The PDK used here is IHP SG13G2 with a modified .lib file: the timing, capacitance and power values were changed, while the .lef, .gds and wire RC files are unchanged. All results below are for the modified .lib, and differ from what the original PDK gives.

===== config.mk =====
export PLATFORM = ihp-sg13g2
export DESIGN_NAME = data_mem_arbiter
export DESIGN_NICKNAME = d
export VERILOG_FILES = /design/src/rtl/data_mem_arbiter.sv
export SDC_FILE = /design/constraint.sdc
export NUM_CORES = 1
export LEC_CHECK = 0
export BUFFER_PORTS_ARGS = -buffer_cell sg13g2_buf_2
export CORE_ASPECT_RATIO = 1.5
export CORE_UTILIZATION = 45
export DETAILED_ROUTE_END_ITERATION = 10
export GPL_TIMING_DRIVEN = 0
export LIB_FILES = /design/modified/sg13g2_stdcell_typ_1p20V_25C.lib
export PLACE_DENSITY = 0.79
export SYNTH_ARGS = -nofsm -noshare
export SYNTH_HDL_FRONTEND = slang
export SYNTH_SLANG_ARGS = --single-unit

===== constraint.sdc =====
create_clock -name Clock -period 1.66 [get_ports Clock]
set_input_delay 0 -clock Clock [delete_from_list [all_inputs] [get_ports Clock]]
set_output_delay 0 -clock Clock [all_outputs]
set_load 0.02 [all_outputs]

===== src/rtl/data_mem_arbiter.sv =====
// Two-port round-robin arbiter in front of one data memory.
// Bad requests are answered locally; stuck accesses abort after TIMEOUT cycles.
module data_mem_arbiter #(
    parameter int unsigned TIMEOUT = 255
) (
    input  logic        Clock,
    input  logic        Reset,
    input  logic        P0_Read,
    input  logic        P0_Write,
    input  logic [31:0] P0_Address,
    input  logic [31:0] P0_Write_data,
    input  logic [2:0]  P0_Func3,
    output logic [31:0] P0_Read_data,
    output logic        P0_Ack,
    output logic        P0_Err,
    output logic        P0_busywait,
    input  logic        P1_Read,
    input  logic        P1_Write,
    input  logic [31:0] P1_Address,
    input  logic [31:0] P1_Write_data,
    input  logic [2:0]  P1_Func3,
    output logic [31:0] P1_Read_data,
    output logic        P1_Ack,
    output logic        P1_Err,
    output logic        P1_busywait,
    output logic        Mem_Read,
    output logic        Mem_Write,
    output logic [31:0] Mem_Address,
    output logic [31:0] Mem_Write_data,
    output logic [2:0]  Mem_Func3,
    input  logic [31:0] Mem_Read_data,
    input  logic        Mem_busywait
);
    typedef enum logic [1:0] { IDLE, ACCESS, RESP } state_t;
    localparam logic [7:0] CntLast = 8'(TIMEOUT - 1);

    state_t      state_q;
    logic [7:0]  cnt_q;
    logic        last_q, gnt_q, rd_q, wr_q;
    logic [31:0] addr_q, wdata_q, rdata0_q, rdata1_q;
    logic [2:0]  f3_q;
    logic        ack0_q, ack1_q, err0_q, err1_q;

    logic        req0, req1, pick, grant;
    logic        s_rd, s_wr, illegal, misalign;
    logic [31:0] s_addr, s_wdata;
    logic [2:0]  s_f3;
    logic        resp_go, resp_port, resp_err;
    logic [31:0] resp_data;

    assign req0  = P0_Read | P0_Write;
    assign req1  = P1_Read | P1_Write;
    assign pick  = (req0 & req1) ? ~last_q : req1;
    assign grant = (state_q == IDLE) & (req0 | req1);

    assign s_rd    = pick ? P1_Read       : P0_Read;
    assign s_wr    = pick ? P1_Write      : P0_Write;
    assign s_addr  = pick ? P1_Address    : P0_Address;
    assign s_wdata = pick ? P1_Write_data : P0_Write_data;
    assign s_f3    = pick ? P1_Func3      : P0_Func3;

    always_comb begin
        illegal = s_rd & s_wr;
        if (s_rd && !(s_f3 inside {3'b000, 3'b001, 3'b010, 3'b100, 3'b101}))
            illegal = 1'b1;
        if (s_wr && !(s_f3 inside {3'b000, 3'b001, 3'b010}))
            illegal = 1'b1;
    end

    always_comb begin
        misalign = 1'b0;
        unique case (s_f3[1:0])
            2'b01:   misalign = s_addr[0];
            2'b10:   misalign = |s_addr[1:0];
            default: misalign = 1'b0;
        endcase
    end

    // One response path shared by local errors, completions and timeouts.
    always_comb begin
        resp_go   = 1'b0;
        resp_port = gnt_q;
        resp_err  = 1'b0;
        resp_data = '0;
        unique case (state_q)
            IDLE: begin
                resp_go   = grant & (illegal | misalign);
                resp_port = pick;
                resp_err  = 1'b1;
            end
            ACCESS: begin
                resp_go   = ~Mem_busywait | (cnt_q == CntLast);
                resp_err  = Mem_busywait;
                resp_data = (rd_q & ~Mem_busywait) ? Mem_Read_data : '0;
            end
            default: resp_go = 1'b0;
        endcase
    end

    always_ff @(posedge Clock or negedge Reset) begin
        if (!Reset) begin
            state_q  <= IDLE;
            cnt_q    <= '0;
            last_q   <= 1'b1;
            gnt_q    <= 1'b0;
            rd_q     <= 1'b0;
            wr_q     <= 1'b0;
            addr_q   <= '0;
            wdata_q  <= '0;
            f3_q     <= '0;
            rdata0_q <= '0;
            rdata1_q <= '0;
            ack0_q   <= 1'b0;
            ack1_q   <= 1'b0;
            err0_q   <= 1'b0;
            err1_q   <= 1'b0;
        end else begin
            ack0_q <= 1'b0;
            ack1_q <= 1'b0;
            err0_q <= 1'b0;
            err1_q <= 1'b0;
            unique case (state_q)
                IDLE: begin
                    if (grant) begin
                        gnt_q  <= pick;
                        last_q <= pick;
                        rd_q   <= s_rd;
                        wr_q   <= s_wr;
                        cnt_q  <= '0;
                        if (illegal | misalign) begin
                            state_q <= RESP;
                        end else begin
                            state_q <= ACCESS;
                            addr_q  <= s_addr;
                            wdata_q <= s_wdata;
                            f3_q    <= s_f3;
                        end
                    end
                end
                ACCESS: begin
                    if (resp_go) state_q <= RESP;
                    else         cnt_q   <= cnt_q + 8'd1;
                end
                default: state_q <= IDLE;
            endcase
            if (resp_go) begin
                if (resp_port) begin
                    ack1_q   <= 1'b1;
                    err1_q   <= resp_err;
                    rdata1_q <= resp_data;
                end else begin
                    ack0_q   <= 1'b1;
                    err0_q   <= resp_err;
                    rdata0_q <= resp_data;
                end
            end
        end
    end

    // Address/data/func3 only change on legal grants, so they hold outside ACCESS.
    assign Mem_Read       = (state_q == ACCESS) & rd_q;
    assign Mem_Write      = (state_q == ACCESS) & wr_q;
    assign Mem_Address    = addr_q;
    assign Mem_Write_data = wdata_q;
    assign Mem_Func3      = f3_q;

    assign P0_Read_data = rdata0_q;
    assign P0_Ack       = ack0_q;
    assign P0_Err       = err0_q;
    assign P0_busywait  = req0 & ~ack0_q;
    assign P1_Read_data = rdata1_q;
    assign P1_Ack       = ack1_q;
    assign P1_Err       = err1_q;
    assign P1_busywait  = req1 & ~ack1_q;
endmodule


===== ihp-sg13g2_excerpts/config.mk =====
# Some lines of ihp-sg13g2/config.mk
# The design's config.mk overrides what is set with ?=.
export DONT_USE_CELLS += \
sg13g2_lgcp_1 \
sg13g2_sighold \
sg13g2_slgcp_1 \
sg13g2_dfrbp_2
export IO_PLACER_V ?= Metal2
export IO_PLACER_H ?= Metal3
export CORE_MARGIN ?= 17.5
export PLACE_DENSITY ?= 0.65
export MIN_ROUTING_LAYER    ?= Metal2
export MAX_ROUTING_LAYER    ?= Metal5

===== ihp-sg13g2_excerpts/tech.lef =====
# Some lines of ihp-sg13g2/lef/sg13g2_tech.lef
LAYER Metal2
  TYPE ROUTING ;
  DIRECTION VERTICAL ;
  PITCH 0.48 ;
  WIDTH 0.20 ;
END Metal2
LAYER Metal3
  TYPE ROUTING ;
  DIRECTION HORIZONTAL ;
  PITCH 0.42 ;
  WIDTH 0.20 ;
END Metal3
LAYER Metal4
  TYPE ROUTING ;
  DIRECTION VERTICAL ;
  PITCH 0.48 ;
  WIDTH 0.20 ;
END Metal4
LAYER Metal5
  TYPE ROUTING ;
  DIRECTION HORIZONTAL ;
  PITCH 0.42 ;
  WIDTH 0.20 ;
END Metal5
# Some lines of ihp-sg13g2/lef/sg13g2_stdcell.lef
SITE CoreSite
  CLASS CORE ;
  SIZE 0.48 BY 3.78 ;
END CoreSite

===== ihp-sg13g2_excerpts/setRC.tcl =====
# Some lines of ihp-sg13g2/setRC.tcl
# Resistance in kohm and capacitance in pF, per um of wire. Final timing uses extracted values instead.
set_layer_rc -layer Metal2 -resistance 2.53519E-03 -capacitance 1.69121E-04
set_layer_rc -layer Metal3 -resistance 1.54329E-03 -capacitance 1.82832E-04
set_layer_rc -layer Metal4 -resistance 6.31424E-04 -capacitance 1.66454E-04
set_layer_rc -layer Metal5 -resistance 6.84051E-04 -capacitance 8.57431E-05
set_wire_rc -signal -resistance 2.07259E-03 -capacitance 1.73072E-04
set_wire_rc -clock -resistance 2.48603E-03 -capacitance 1.44812E-04

===== ihp-sg13g2_excerpts/modified/cells.lib =====
/* modified .lib: these are not the original PDK's values */
/* Excerpt of the modified library that the flow read. It holds, for a selection of cell families,
   the type with the most total area after synthesis of the first run. Some cells of the worst setup
   path after synthesis of the first run are included. Delay tables are given for some arcs of that
   path, cut to the rows and columns near its slews and loads. Where several tables fit an arc's
   edges, the slowest sets its delay; tables that set no delay on this path are left out. Further
   tables are examples, with their first few index points only. Other cells, attributes and tables
   are omitted. */
/* /design/modified/sg13g2_stdcell_typ_1p20V_25C.lib (modified) */
library (sg13g2_stdcell_typ_1p20V_25C) {
  delay_model : table_lookup;
  capacitive_load_unit (1,pf);
  leakage_power_unit : "1pW";
  time_unit : "1ns";
  voltage_unit : "1V";
  input_threshold_pct_fall : 50;
  input_threshold_pct_rise : 50;
  nom_voltage : 1.2;
  output_threshold_pct_fall : 50;
  output_threshold_pct_rise : 50;
  slew_lower_threshold_pct_fall : 20;
  slew_lower_threshold_pct_rise : 20;
  slew_upper_threshold_pct_fall : 80;
  slew_upper_threshold_pct_rise : 80;
  power_lut_template (POWER_7x7ds1) {
    variable_1 : input_transition_time;
    variable_2 : total_output_net_capacitance;
  }
  lu_table_template (TIMING_DELAY_7x7ds1) {
    variable_1 : input_net_transition;
    variable_2 : total_output_net_capacitance;
  }
  power_lut_template (passive_POWER_7x1ds1) {
    variable_1 : input_transition_time;
  }
  cell (sg13g2_a21o_1) {
    area : 12.7008;
    pin (X) {
      direction : "output";
      function : "((A1*A2)+B1)";
      max_capacitance : 0.3;
      timing () {
        related_pin : "A2";
        timing_sense : positive_unate;
        timing_type : combinational;
        when : "!B1";
        cell_fall (TIMING_DELAY_7x7ds1) {
          index_1 ("0.0186, 0.0966");
          index_2 ("0.001, 0.0234");
          values ( \
            "0.121669, 0.19969", \
            "0.159483, 0.2383" \
          );
        }
      }
    }
    pin (A1) {
      direction : "input";
      capacitance : 0.00222842;
    }
    pin (A2) {
      direction : "input";
      capacitance : 0.00230202;
    }
    pin (B1) {
      direction : "input";
      capacitance : 0.00215794;
    }
  }
  cell (sg13g2_a221oi_1) {
    area : 14.5152;
    cell_leakage_power : 102.606;
    pin (Y) {
      direction : "output";
      function : "!((A1*A2)+(B1*B2)+C1)";
      max_capacitance : 0.3;
    }
    pin (A1) {
      direction : "input";
      capacitance : 0.00243257;
    }
    pin (A2) {
      direction : "input";
      capacitance : 0.00246203;
    }
    pin (B1) {
      direction : "input";
      capacitance : 0.00239811;
    }
    pin (B2) {
      direction : "input";
      capacitance : 0.00247688;
    }
    pin (C1) {
      direction : "input";
      capacitance : 0.00234184;
    }
  }
  cell (sg13g2_and2_1) {
    area : 9.072;
    cell_leakage_power : 61.9245;
    pin (X) {
      direction : "output";
      function : "(A*B)";
      max_capacitance : 0.3;
      timing () {
        related_pin : "A";
        timing_sense : positive_unate;
        timing_type : combinational;
        cell_rise (TIMING_DELAY_7x7ds1) {
          index_1 ("0.0186, 0.0966");
          index_2 ("0.001, 0.0234, 0.039");
          values ( \
            "0.0503861, 0.102662, 0.135877", \
            "0.0748503, 0.127866, 0.161023" \
          );
        }
      }
      internal_power () {
        related_pin : "B";
        rise_power (POWER_7x7ds1) {
          index_1 ("0.0186, 0.0966");
          index_2 ("0.001, 0.0234");
          values ( \
            "0.00707219, 0.00743644", \
            "0.00684907, 0.00717514" \
          );
        }
      }
    }
    pin (A) {
      direction : "input";
      capacitance : 0.00246628;
    }
    pin (B) {
      direction : "input";
      capacitance : 0.00246004;
    }
  }
  cell (sg13g2_buf_8) {
    area : 23.5872;
    cell_leakage_power : 339.418;
    pin (X) {
      direction : "output";
      function : "A";
      max_capacitance : 2.4;
      timing () {
        related_pin : "A";
        timing_sense : positive_unate;
        timing_type : combinational;
        cell_rise (TIMING_DELAY_7x7ds1) {
          index_1 ("0.0186, 0.0966");
          index_2 ("0.001, 0.1872");
          values ( \
            "0.0497247, 0.114553", \
            "0.0833739, 0.149249" \
          );
        }
      }
    }
    pin (A) {
      direction : "input";
      capacitance : 0.0101933;
    }
  }
  cell (sg13g2_dfrbpq_1) {
    area : 48.9888;
    cell_leakage_power : 377.782;
    pin (Q) {
      direction : "output";
      function : "IQ";
      max_capacitance : 0.3;
      timing () {
        related_pin : "CLK";
        timing_sense : non_unate;
        timing_type : rising_edge;
        cell_fall (TIMING_DELAY_7x7ds1) {
          index_1 ("0.0186, 0.0966, 0.174");
          index_2 ("0.001, 0.0234");
          values ( \
            "0.126514, 0.171477", \
            "0.157353, 0.202419", \
            "0.178085, 0.223128" \
          );
        }
      }
    }
    pin (CLK) {
      direction : "input";
      capacitance : 0.00232653;
      internal_power () {
        rise_power (passive_POWER_7x1ds1) {
          index_1 ("0.0186, 0.0966");
          values ( \
            "0.00640714, 0.00618309" \
          );
        }
      }
    }
    pin (D) {
      direction : "input";
      capacitance : 0.00119248;
    }
    pin (RESET_B) {
      direction : "input";
      capacitance : 0.00427279;
    }
    ff (IQ,IQN) {
      clear : "RESET_B'";
      clocked_on : "CLK";
      next_state : "D";
    }
  }
  cell (sg13g2_inv_1) {
    area : 5.4432;
    cell_leakage_power : 51.6626;
    pin (Y) {
      direction : "output";
      function : "!(A)";
      max_capacitance : 0.3;
      timing () {
        related_pin : "A";
        timing_sense : negative_unate;
        timing_type : combinational;
        cell_rise (TIMING_DELAY_7x7ds1) {
          index_1 ("0.0186, 0.0966, 0.174");
          index_2 ("0.001, 0.0234");
          values ( \
            "0.0180969, 0.0747093", \
            "0.0350534, 0.112094", \
            "0.0435242, 0.141706" \
          );
        }
      }
    }
    pin (A) {
      direction : "input";
      capacitance : 0.00278143;
    }
  }
  cell (sg13g2_mux2_1) {
    area : 18.144;
    cell_leakage_power : 165.047;
    pin (X) {
      direction : "output";
      function : "(!S*A0)+(S*A1)";
      max_capacitance : 0.3;
      timing () {
        related_pin : "S";
        timing_sense : negative_unate;
        timing_type : combinational;
        when : "(A0 * !A1)";
        cell_fall (TIMING_DELAY_7x7ds1) {
          index_1 ("0.0186, 0.0966");
          index_2 ("0.001, 0.0234, 0.039");
          values ( \
            "0.144151, 0.212871, 0.250443", \
            "0.178872, 0.247517, 0.285216" \
          );
        }
      }
      internal_power () {
        related_pin : "S";
        rise_power (POWER_7x7ds1) {
          index_1 ("0.0186, 0.0966, 0.174");
          index_2 ("0.001, 0.0234");
          values ( \
            "0.00535529, 0.00557985", \
            "0.0053014, 0.00551457", \
            "0.005283, 0.00545439" \
          );
        }
      }
    }
    pin (A0) {
      direction : "input";
      capacitance : 0.00333666;
    }
    pin (A1) {
      direction : "input";
      capacitance : 0.00346153;
    }
    pin (S) {
      direction : "input";
      capacitance : 0.00606037;
    }
  }
  cell (sg13g2_nand2_1) {
    area : 7.2576;
    cell_leakage_power : 34.9356;
    pin (Y) {
      direction : "output";
      function : "!(A*B)";
      max_capacitance : 0.3;
    }
    pin (A) {
      direction : "input";
      capacitance : 0.00297251;
    }
    pin (B) {
      direction : "input";
      capacitance : 0.00306746;
    }
  }
  cell (sg13g2_nand2b_1) {
    area : 9.072;
    pin (Y) {
      direction : "output";
      function : "!(!A_N*B)";
      max_capacitance : 0.3;
      timing () {
        related_pin : "A_N";
        timing_sense : positive_unate;
        timing_type : combinational;
        cell_fall (TIMING_DELAY_7x7ds1) {
          index_1 ("0.0186, 0.0966, 0.174");
          index_2 ("0.001, 0.0234");
          values ( \
            "0.0582648, 0.147578", \
            "0.088218, 0.178083", \
            "0.106801, 0.196942" \
          );
        }
      }
    }
    pin (A_N) {
      direction : "input";
      capacitance : 0.00230945;
    }
    pin (B) {
      direction : "input";
      capacitance : 0.00311613;
    }
  }
  cell (sg13g2_nor2_1) {
    area : 7.2576;
    cell_leakage_power : 38.1448;
    pin (Y) {
      direction : "output";
      function : "!(A+B)";
      max_capacitance : 0.3;
      timing () {
        related_pin : "A";
        timing_sense : negative_unate;
        timing_type : combinational;
        cell_rise (TIMING_DELAY_7x7ds1) {
          index_1 ("0.0186, 0.0966, 0.174");
          index_2 ("0.001, 0.0234");
          values ( \
            "0.0423674, 0.174646", \
            "0.0662667, 0.20608", \
            "0.0792527, 0.233508" \
          );
        }
      }
    }
    pin (A) {
      direction : "input";
      capacitance : 0.00273661;
    }
    pin (B) {
      direction : "input";
      capacitance : 0.00262715;
    }
  }
  cell (sg13g2_o21ai_1) {
    area : 9.072;
    cell_leakage_power : 51.9224;
    pin (Y) {
      direction : "output";
      function : "!((A1+A2)*B1)";
      max_capacitance : 0.3;
      timing () {
        related_pin : "A2";
        timing_sense : negative_unate;
        timing_type : combinational;
        cell_fall (TIMING_DELAY_7x7ds1) {
          index_1 ("0.0966, 0.174, 0.3294");
          index_2 ("0.001, 0.0234, 0.039");
          values ( \
            "0.0669452, 0.180553, 0.25012", \
            "0.0805403, 0.211488, 0.284353", \
            "0.0966229, 0.261304, 0.342941" \
          );
        }
      }
    }
    pin (A1) {
      direction : "input";
      capacitance : 0.00333783;
    }
    pin (A2) {
      direction : "input";
      capacitance : 0.00330719;
    }
    pin (B1) {
      direction : "input";
      capacitance : 0.00317753;
    }
  }
  cell (sg13g2_or2_1) {
    area : 9.072;
    cell_leakage_power : 94.2139;
    pin (X) {
      direction : "output";
      function : "(A+B)";
      max_capacitance : 0.3;
      timing () {
        related_pin : "A";
        timing_sense : positive_unate;
        timing_type : combinational;
        cell_rise (TIMING_DELAY_7x7ds1) {
          index_1 ("0.0186, 0.0966");
          index_2 ("0.001, 0.0234, 0.039");
          values ( \
            "0.0366384, 0.0795216, 0.107753", \
            "0.0607948, 0.104018, 0.132284" \
          );
        }
      }
    }
    pin (A) {
      direction : "input";
      capacitance : 0.00214781;
    }
    pin (B) {
      direction : "input";
      capacitance : 0.00199849;
    }
  }
  cell (sg13g2_xnor2_1) {
    area : 14.5152;
    cell_leakage_power : 114.913;
    pin (Y) {
      direction : "output";
      function : "!(A^B)";
      max_capacitance : 0.3;
      timing () {
        related_pin : "A";
        timing_sense : non_unate;
        timing_type : combinational;
        cell_rise (TIMING_DELAY_7x7ds1) {
          index_1 ("0.0186, 0.0966");
          index_2 ("0.001, 0.0234, 0.039");
          values ( \
            "0.0369893, 0.126762, 0.187916", \
            "0.0557177, 0.148636, 0.210038" \
          );
        }
      }
    }
    pin (A) {
      direction : "input";
      capacitance : 0.00539692;
    }
    pin (B) {
      direction : "input";
      capacitance : 0.00488478;
    }
  }
}

(results with the modified .lib)
# Use of the excerpt's cells after synthesis of the first run
[synth_cell_usage]
columns = ["cell_type", "n", "area_um2"]
rows = [
  ["dfrbpq_1", 149, 7299.3],
  ["mux2_1", 200, 3628.8],
  ["and2_1", 38, 344.7],
  ["buf_8", 10, 235.9],
  ["o21ai_1", 12, 108.9],
  ["nor2_1", 14, 101.6],
  ["a221oi_1", 6, 87.1],
  ["nand2_1", 9, 65.3],
  ["a21o_1", 5, 63.5],
  ["inv_1", 11, 59.9],
  ["nand2b_1", 6, 54.4],
  ["xnor2_1", 2, 29.0],
  ["or2_1", 3, 27.2],
  ["types not in the excerpt (15)", 61, 604.2],
  ["total", 526, 12709.8],
]

# Worst setup path after synthesis of the first run, arc by arc
# OpenSTA, ideal clock, no wires.
[synth_path_start]
path_kind = "register -> register"
launch_clock_arrival_ns = 0.0000
[synth_arcs]
columns = ["cell_type", "arc", "edges", "input_slew_ns", "output_load_pF", "arc_delay_ns", "out_arrival_ns"]
rows = [
  ["dfrbpq_1", "CLK->Q", "rise->fall", 0.0000, 0.0100, 0.1373, 0.1373],
  ["buf_8", "A->X", "fall->fall", 0.0331, 0.0237, 0.0694, 0.2067],
  ["nand2b_1", "A_N->Y", "fall->fall", 0.0222, 0.0047, 0.0745, 0.2812],
  ["a21o_1", "A2->X", "fall->fall", 0.0398, 0.0049, 0.1455, 0.4266],
  ["a221oi_1", "B1->Y", "fall->rise", 0.0400, 0.0058, 0.1770, 0.6036],
  ["o21ai_1", "A2->Y", "rise->fall", 0.1725, 0.0072, 0.1162, 0.7198],
  ["a221oi_1", "A2->Y", "fall->rise", 0.0747, 0.0046, 0.2088, 0.9286],
  ["buf_4", "A->X", "rise->rise", 0.1541, 0.0556, 0.1609, 1.0895],
  ["buf_8", "A->X", "rise->rise", 0.0665, 0.0612, 0.0915, 1.1810],
  ["mux2_1", "S->X", "rise->fall", 0.0402, 0.0012, 0.1544, 1.3354],
]
[synth_capture]
arrival_ns = 1.3354
t_required_ns = 1.5598
slack_ns = 0.2243

(results with the modified .lib)
==> results of run 1 <==
## path summary, 6_finish.rpt
path | from | end | slack (ns) | cells after the start
worst max-delay path | last_q | P1_Read_data[9] | -0.11 | 12
worst min-delay path | P0_Write | wr_q | 0.03 | 4
min in group asynchronous | Reset | Mem_Address[27] | 0.18 | 3
worst max register to register | last_q | P1_Read_data[9] | -0.11 | 12
max in group asynchronous | Reset | P0_Read_data[21] | 0.77 | 6
worst min register to register | cnt_q[5] | cnt_q[5] | 0.26 | 2
## layout make-up
class	count	share of cell area, %
Sequential cell	149	33.9
Inverter	11	0.286
Timing Repair Buffer	575	32.9
Clock buffer	60	7.36
Multi-Input combinational cell	333	22.8
Buffer	31	2.73
## power groups by stage
stage / clock [mW] / combinational [mW] / sequential (mW)
3_3_place_gp: 0 / 3.72 / 4.21
4_1_cts: 3.38 / 4.60 / 4.24
2_1_floorplan: 0 / 1.87 / 4.72
6_report: 3.45 / 5.30 / 4.31
3_5_place_dp: 0 / 3.90 / 4.21
5_1_grt: 3.60 / 5.57 / 4.39
## state kept, by name, indices dropped and copies added, names as in the netlist, 2 cells and up
register / flops
P1_Read_data: 32
state_q: 2
cnt_q: 8
Mem_Func3: 3
P0_Read_data: 32
Mem_Address: 32
Mem_Write_data: 32
## cells by family after synthesis
group,count (synthesis),synth area share (%)
buf+inv,44,3.93
compound gates,30,2.56
mux,200,28.6
flops,149,57.4
simple gates,100,7.19
xor+xnor,3,0.343
## worst reg2reg max path, stage delays in order (launching register included)
cell and delay, ns:
dfrbpq_2 0.17, buf_16 0.07, o21ai_1 0.09, buf_4 0.09
buf_8 0.07, a221oi_1 0.18, buf_2 0.11, o21ai_1 0.11
a221oi_1 0.27, buf_4 0.17, buf_8 0.08, buf_16 0.07
mux2_1 0.19
## cells in the mapped netlist, drive strengths merged
cell,number,share of area (%)
a221oi,6,0.69
a22oi,1,0.085
nand2,9,0.51
a21oi,6,0.43
xnor2,2,0.23
xor2,1,0.11
a21o,5,0.50
buf,33,3.5
mux2,200,29
nand3,4,0.29
inv,11,0.47
nand3b,5,0.50
nor2,15,0.89
or3,2,0.20
nor4,3,0.34
or2,3,0.21
nor2b,8,0.57
dfrbpq,149,57
nand2b,6,0.43
nor3,4,0.29
and2,38,2.7
o21ai,12,0.86
nand4,3,0.26
## per-layer routing
metal | share of wire, % | vias up
Metal4 | 4.5 | 2
Metal5 | 0.073 | -
Metal3 | 44 | 300
Metal2 | 51 | 3444
Metal1 | - | 3250
## timing repair
| action | CTS | global route |
|---|---|---|
| endpoints found under the hold margin | 140 | 0 |
| pin swaps | 9 | 6 |
| gates resized for setup | 53 | 61 |
| setup buffers | 28 | 18 |
| hold buffers | 168 | 0 |
| setup endpoints to repair | 136 | 127 |
## through the flow
stage	cells	util [%]	worst slack, ns	power, mW
6_report	1159	77.1	-0.112	13.1
3_3_place_gp	836	55.6	0.0114	7.93
3_5_place_dp	890	57.0	-0.695	8.11
2_1_floorplan	526	-	0.224	6.59
4_1_cts	1144	74.6	-0.0515	12.2
5_1_grt	1159	77.1	-0.209	13.6
==> impl_metrics.json, run 1 <==
{
  "grtUsagemetal3_pct": 20.5,
  "skew_ns": 0.00799,
  "relSlewSlack_pct": 89.7,
  "syn_avg_cell_area_um2": 24.2,
  "cts-root-buf": "buf_8",
  "nFillCells": 909,
  "grt_max_degree": 17,
  "grt_pass1_wl_mm": 59.4,
  "start_kind": "flip-flop",
  "layout-drive-gt1-share_pct": 36.8,
  "multiInputGateArea_um2": 4920,
  "tightest_slew_ns": 0.257,
  "p_seq_share_pct": 33.0,
  "final.min_clock_period_ns": 1.77,
  "antenna_left": 0,
  "yosys_warnings": 1,
  "final_cell_mix": "324 x buf_2, 200 x mux2_1, 168 x dlygate4sd3_1, 148 x dfrbpq_1, 78 x buf_1",
  "design_area_um2": 21500,
  "htreeDepth": 5,
  "clk_pin_slew_ns": 0.02,
  "wl_metal2_mm": 22.4,
  "cp-end-kind": "flip-flop",
  "max_freq_ghz": 0.564,
  "metal2_usage_pct": 32.4,
  "antennaDiodeCount": 0,
  "grt.total_usage_pct": 13.1,
  "coreArea_um2": 27900,
  "worstPathMaxFanout": 8,
  "rsz0062_at_grt": "yes",
  "grtUsagemetal4_pct": 0.637,
  "critical_path_arrival_ns": 2.01,
  "drtIter0Drc": 524,
  "crit_slowest_cell": "a221oi_1",
  "setup_viol": 125,
  "routabilityCongestion": 0.619,
  "worstPathCellList": "buf_16, o21ai_1, buf_4, buf_8, a221oi_1, buf_2, o21ai_1, a221oi_1, buf_4, buf_8, buf_16, mux2_1",
  "slew_viol_final": 0,
  "crit_family": "buffers and inverters",
  "power_density_nw_per_um2": 607,
  "ios": 312,
  "via_per_inst": 6.04,
  "critical_path_required_ns": 1.90,
  "yosysSeqAreaShare_pct": 57.4,
  "via_count": 6996,
  "drt_pre_antenna_iters": 4,
  "status": "complete, but fails checks",
  "final_common_cell": "buf_2",
  "top_usage_layer": "Metal2",
  "wl_metal4_mm": 1.96,
  "leakage_nw": 413,
  "antenna_found_initial": 0,
  "swShare_pct": 36.3,
  "cts_buffers": 49,
  "io_buffers": 310,
  "place_area_um2": 15900,
  "ys_types": 28,
  "fin_crit_sh_pct": 107,
  "drv_fanout": 1,
  "start_util_pct": 45.5,
  "hold_ws_ns": 0.0269,
  "slowest_delay_ns": 0.27,
  "die_w_um": 172,
  "maxCapViolCount": 0,
  "syn_area_um2": 12700,
  "clkPwrFrac_pct": 26.4,
  "seq_area_um2": 7300,
  "routedWlPerCell_um": 37.6,
  "fin_ws_ns": -0.112,
  "fp.dieArea_um2": 41500,
  "crit_buf_inv": 7,
  "syn_inst": 526,
  "switchingPower_mw": 4.74,
  "critPathKind": "flip-flop to flip-flop",
  "clock_sinks": 149,
  "clock_latency_ns": 0.35,
  "vdd_drop_max_mv": 9.08,
  "metal3_length_mm": 19.1,
  "layout-area-overhead-vs-synth_pct": 69.4,
  "die_h_um": 241,
  "taps": 0,
  "drc": 0,
  "clockBufferDepth": 3,
  "cts_tree": "done",
  "gr-total-overflow": 0,
  "internal-power_mw": 8.32,
  "p_comb_share_pct": 40.6,
  "grt_pass1_vias": 7206,
  "violations": "fanout limit, setup timing",
  "row_count": 54,
  "tns_ns": -6.73,
  "finalHoldViolCount": 0,
  "dp_hpwl_mm": 25.4,
  "synth_nets": 699,
  "synth_seq_cells": 149,
  "nNetsFinal": 1323,
  "finalWirelength_mm": 43.5,
  "hold_class": "input pin to flip-flop"
}
Note: power is estimated with default switching activity, not from simulation.
==> run 2: changes to the inputs <==
--- a/config.mk
+++ b/config.mk
@@ -5,7 +5,7 @@
 export SDC_FILE = /design/constraint.sdc
 export NUM_CORES = 1
 export LEC_CHECK = 0
-export BUFFER_PORTS_ARGS = -buffer_cell sg13g2_buf_2
+export BUFFER_PORTS_ARGS = -buffer_cell sg13g2_buf_4
 export CORE_ASPECT_RATIO = 1.5
 export CORE_UTILIZATION = 45
 export DETAILED_ROUTE_END_ITERATION = 10
==> constraint.sdc (replaced) <==
create_clock -name Clock -period 1.8 [get_ports Clock]
set_input_delay 0 -clock Clock [delete_from_list [all_inputs] [get_ports Clock]]
set_output_delay 0 -clock Clock [all_outputs]
set_load 0.02 [all_outputs]
(results with the modified .lib)
==> run 2 against run 1 <==
Net effect:
- the run ends with fanout limit unresolved
- clock power shrank 8.4%
- highest routed layer unchanged
- critical endpoint is now Mem_Write_data[17]
- critical path depth decreased by 1
- register-to-register slack better by 0.17 ns
- global-route usage is 0.57 points higher
- maximum frequency rose by 2.0%
- largest cell class unchanged
- worst setup slack better by 0.17 ns
==> impl_metrics.json, run 2 (same netlist as run 1, synthesis figures left out) <==
{
  "grt_max_degree": 17,
  "final_cell_mix": "316 x buf_4, 200 x mux2_1, 168 x dlygate4sd3_1, 148 x dfrbpq_1, 66 x buf_1",
  "layout-area-overhead-vs-synth_pct": 76.6,
  "start_util_pct": 45.5,
  "fin_ws_ns": 0.0621,
  "critical_path_required_ns": 2.04,
  "hold_class": "input pin to flip-flop",
  "drv_fanout": 1,
  "relSlewSlack_pct": 87.8,
  "via_per_inst": 6.07,
  "ios": 312,
  "slew_viol_final": 0,
  "critical_path_arrival_ns": 1.98,
  "coreArea_um2": 27900,
  "clockBufferDepth": 3,
  "drc": 0,
  "clk_pin_slew_ns": 0.02,
  "drtIter0Drc": 473,
  "leakage_nw": 391,
  "tns_ns": 0,
  "cp-end-kind": "flip-flop",
  "violations": "fanout limit",
  "fp.dieArea_um2": 41500,
  "power_density_nw_per_um2": 535,
  "grt_pass1_vias": 7300,
  "htreeDepth": 5,
  "gr-total-overflow": 0,
  "die_h_um": 241,
  "dp.cells": 888,
  "clock_sinks": 149,
  "antenna_found_initial": 0,
  "antennaDiodeCount": 0,
  "maxCapViolCount": 0,
  "antenna_left": 0,
  "grt_pass1_wl_mm": 61.8,
  "nNetsFinal": 1294,
  "max_freq_ghz": 0.575,
  "tightest_slew_ns": 0.307,
  "setup_viol": 0,
  "finalHoldViolCount": 0,
  "fin_crit_sh_pct": 96.6,
  "final_cells": 1130,
  "layout-drive-gt1-share_pct": 36.0,
  "final.min_clock_period_ns": 1.74,
  "grt.total_usage_pct": 13.7,
  "taps": 0,
  "pre_cts_ws_ns": -0.534,
  "routabilityCongestion": 0.624,
  "status": "complete, but fails checks",
  "row_count": 54,
  "drt_pre_antenna_iters": 5,
  "vdd_drop_max_mv": 10.4,
  "cts-root-buf": "buf_8",
  "rsz0062_at_grt": "yes",
  "skew_ns": 0.00990,
  "start_kind": "flip-flop",
  "cts_buffers": 49,
  "cts_tree": "done",
  "final_common_cell": "buf_4",
  "dp_hpwl_mm": 27.2,
  "via_count": 6858,
  "worstPathMaxFanout": 8,
  "routedWlPerCell_um": 39.0,
  "die_w_um": 172,
  "finalWirelength_mm": 44.0,
  "clock_latency_ns": 0.35,
  "critPathKind": "flip-flop to flip-flop",
  "io_buffers": 310
}
## run 2: changes by cell type in the layout (fill, tap and decap cells not counted), moves of 2 or more
cell	previous run	this run
buf_1	78	66
buf_16	36	24
buf_2	324	15
buf_4	5	316
buf_8	55	48
nor2b_1	6	8
nor2b_2	2	0
## run 2: power breakdown
part	total (mW)	internal [mW]	switching [mW]
clock	3.16	1.87	1.30
sequential	4.03	3.47	0.561
combinational	4.81	2.35	2.46
## run 2: path summary, 6_finish.rpt
check | to | slack [ns] | cells past startpoint | startpoint
min in group asynchronous | Mem_Address[0] | 0.17 | 3 | Reset
setup / recovery | Mem_Write_data[17] | 0.06 | 11 | last_q
setup reg to reg | Mem_Write_data[17] | 0.06 | 11 | last_q
max in group asynchronous | P0_Read_data[12] | 0.91 | 6 | Reset
hold reg to reg | cnt_q[4] | 0.26 | 2 | cnt_q[4]
hold / removal | rd_q | 0.03 | 4 | P0_Read
## run 2: critical path, cell delays in order (launching register included)
cell and delay [ns]:
dfrbpq_2 0.17, buf_16 0.07, inv_1 0.04, a21o_1 0.15, a221oi_1 0.30, o21ai_1 0.16
nand4_1 0.08, buf_2 0.10, buf_2 0.12, buf_2 0.10, buf_2 0.15, mux2_1 0.19
## run 2: metrics by stage
step | cell area [um2] | total power, mW | hold slack, ns | util [%]
after floorplan | 12700 | 6.07 | 0.0795 | -
final | 22400 | 12.0 | 0.0326 | 80.4
after detailed placement | 17600 | 7.93 | 0.183 | 63.0
after global routing | 22400 | 12.5 | 0.0226 | 80.4
after global placement | 17200 | 7.72 | 0.176 | 61.6
after CTS | 22100 | 11.4 | 0.0163 | 79.1
## run 2: cell type report
cell class / instances / area, um2
sequential: 149 / 7300
multi-input combinational: 333 / 4920
inverter: 11 / 59.9
clock buffer: 60 / 1580
buffer: 31 / 408
fill: 833 / 5480
timing repair buffer: 546 / 8170
## run 2: repair_timing
action / CTS / global route
endpoints found under the hold margin: 142 / 0
hold buffers: 168 / 0
endpoints found under the setup margin: 128 / 112
gates resized for setup: 35 / 25
setup buffers: 5 / 11
pin swaps: 8 / 8
cloned: 0 / 0
## run 2: metal layers
| layer | GRT usage, % | up-vias | routed length (um) |
|---|---|---|---|
| Metal5 | 0 | - | 4 |
| Metal2 | 34.2 | 3384 | 22800 |
| Metal4 | 1.14 | 2 | 2330 |
| Metal1 | - | 3194 | - |
| Metal3 | 20.6 | 278 | 18900 |
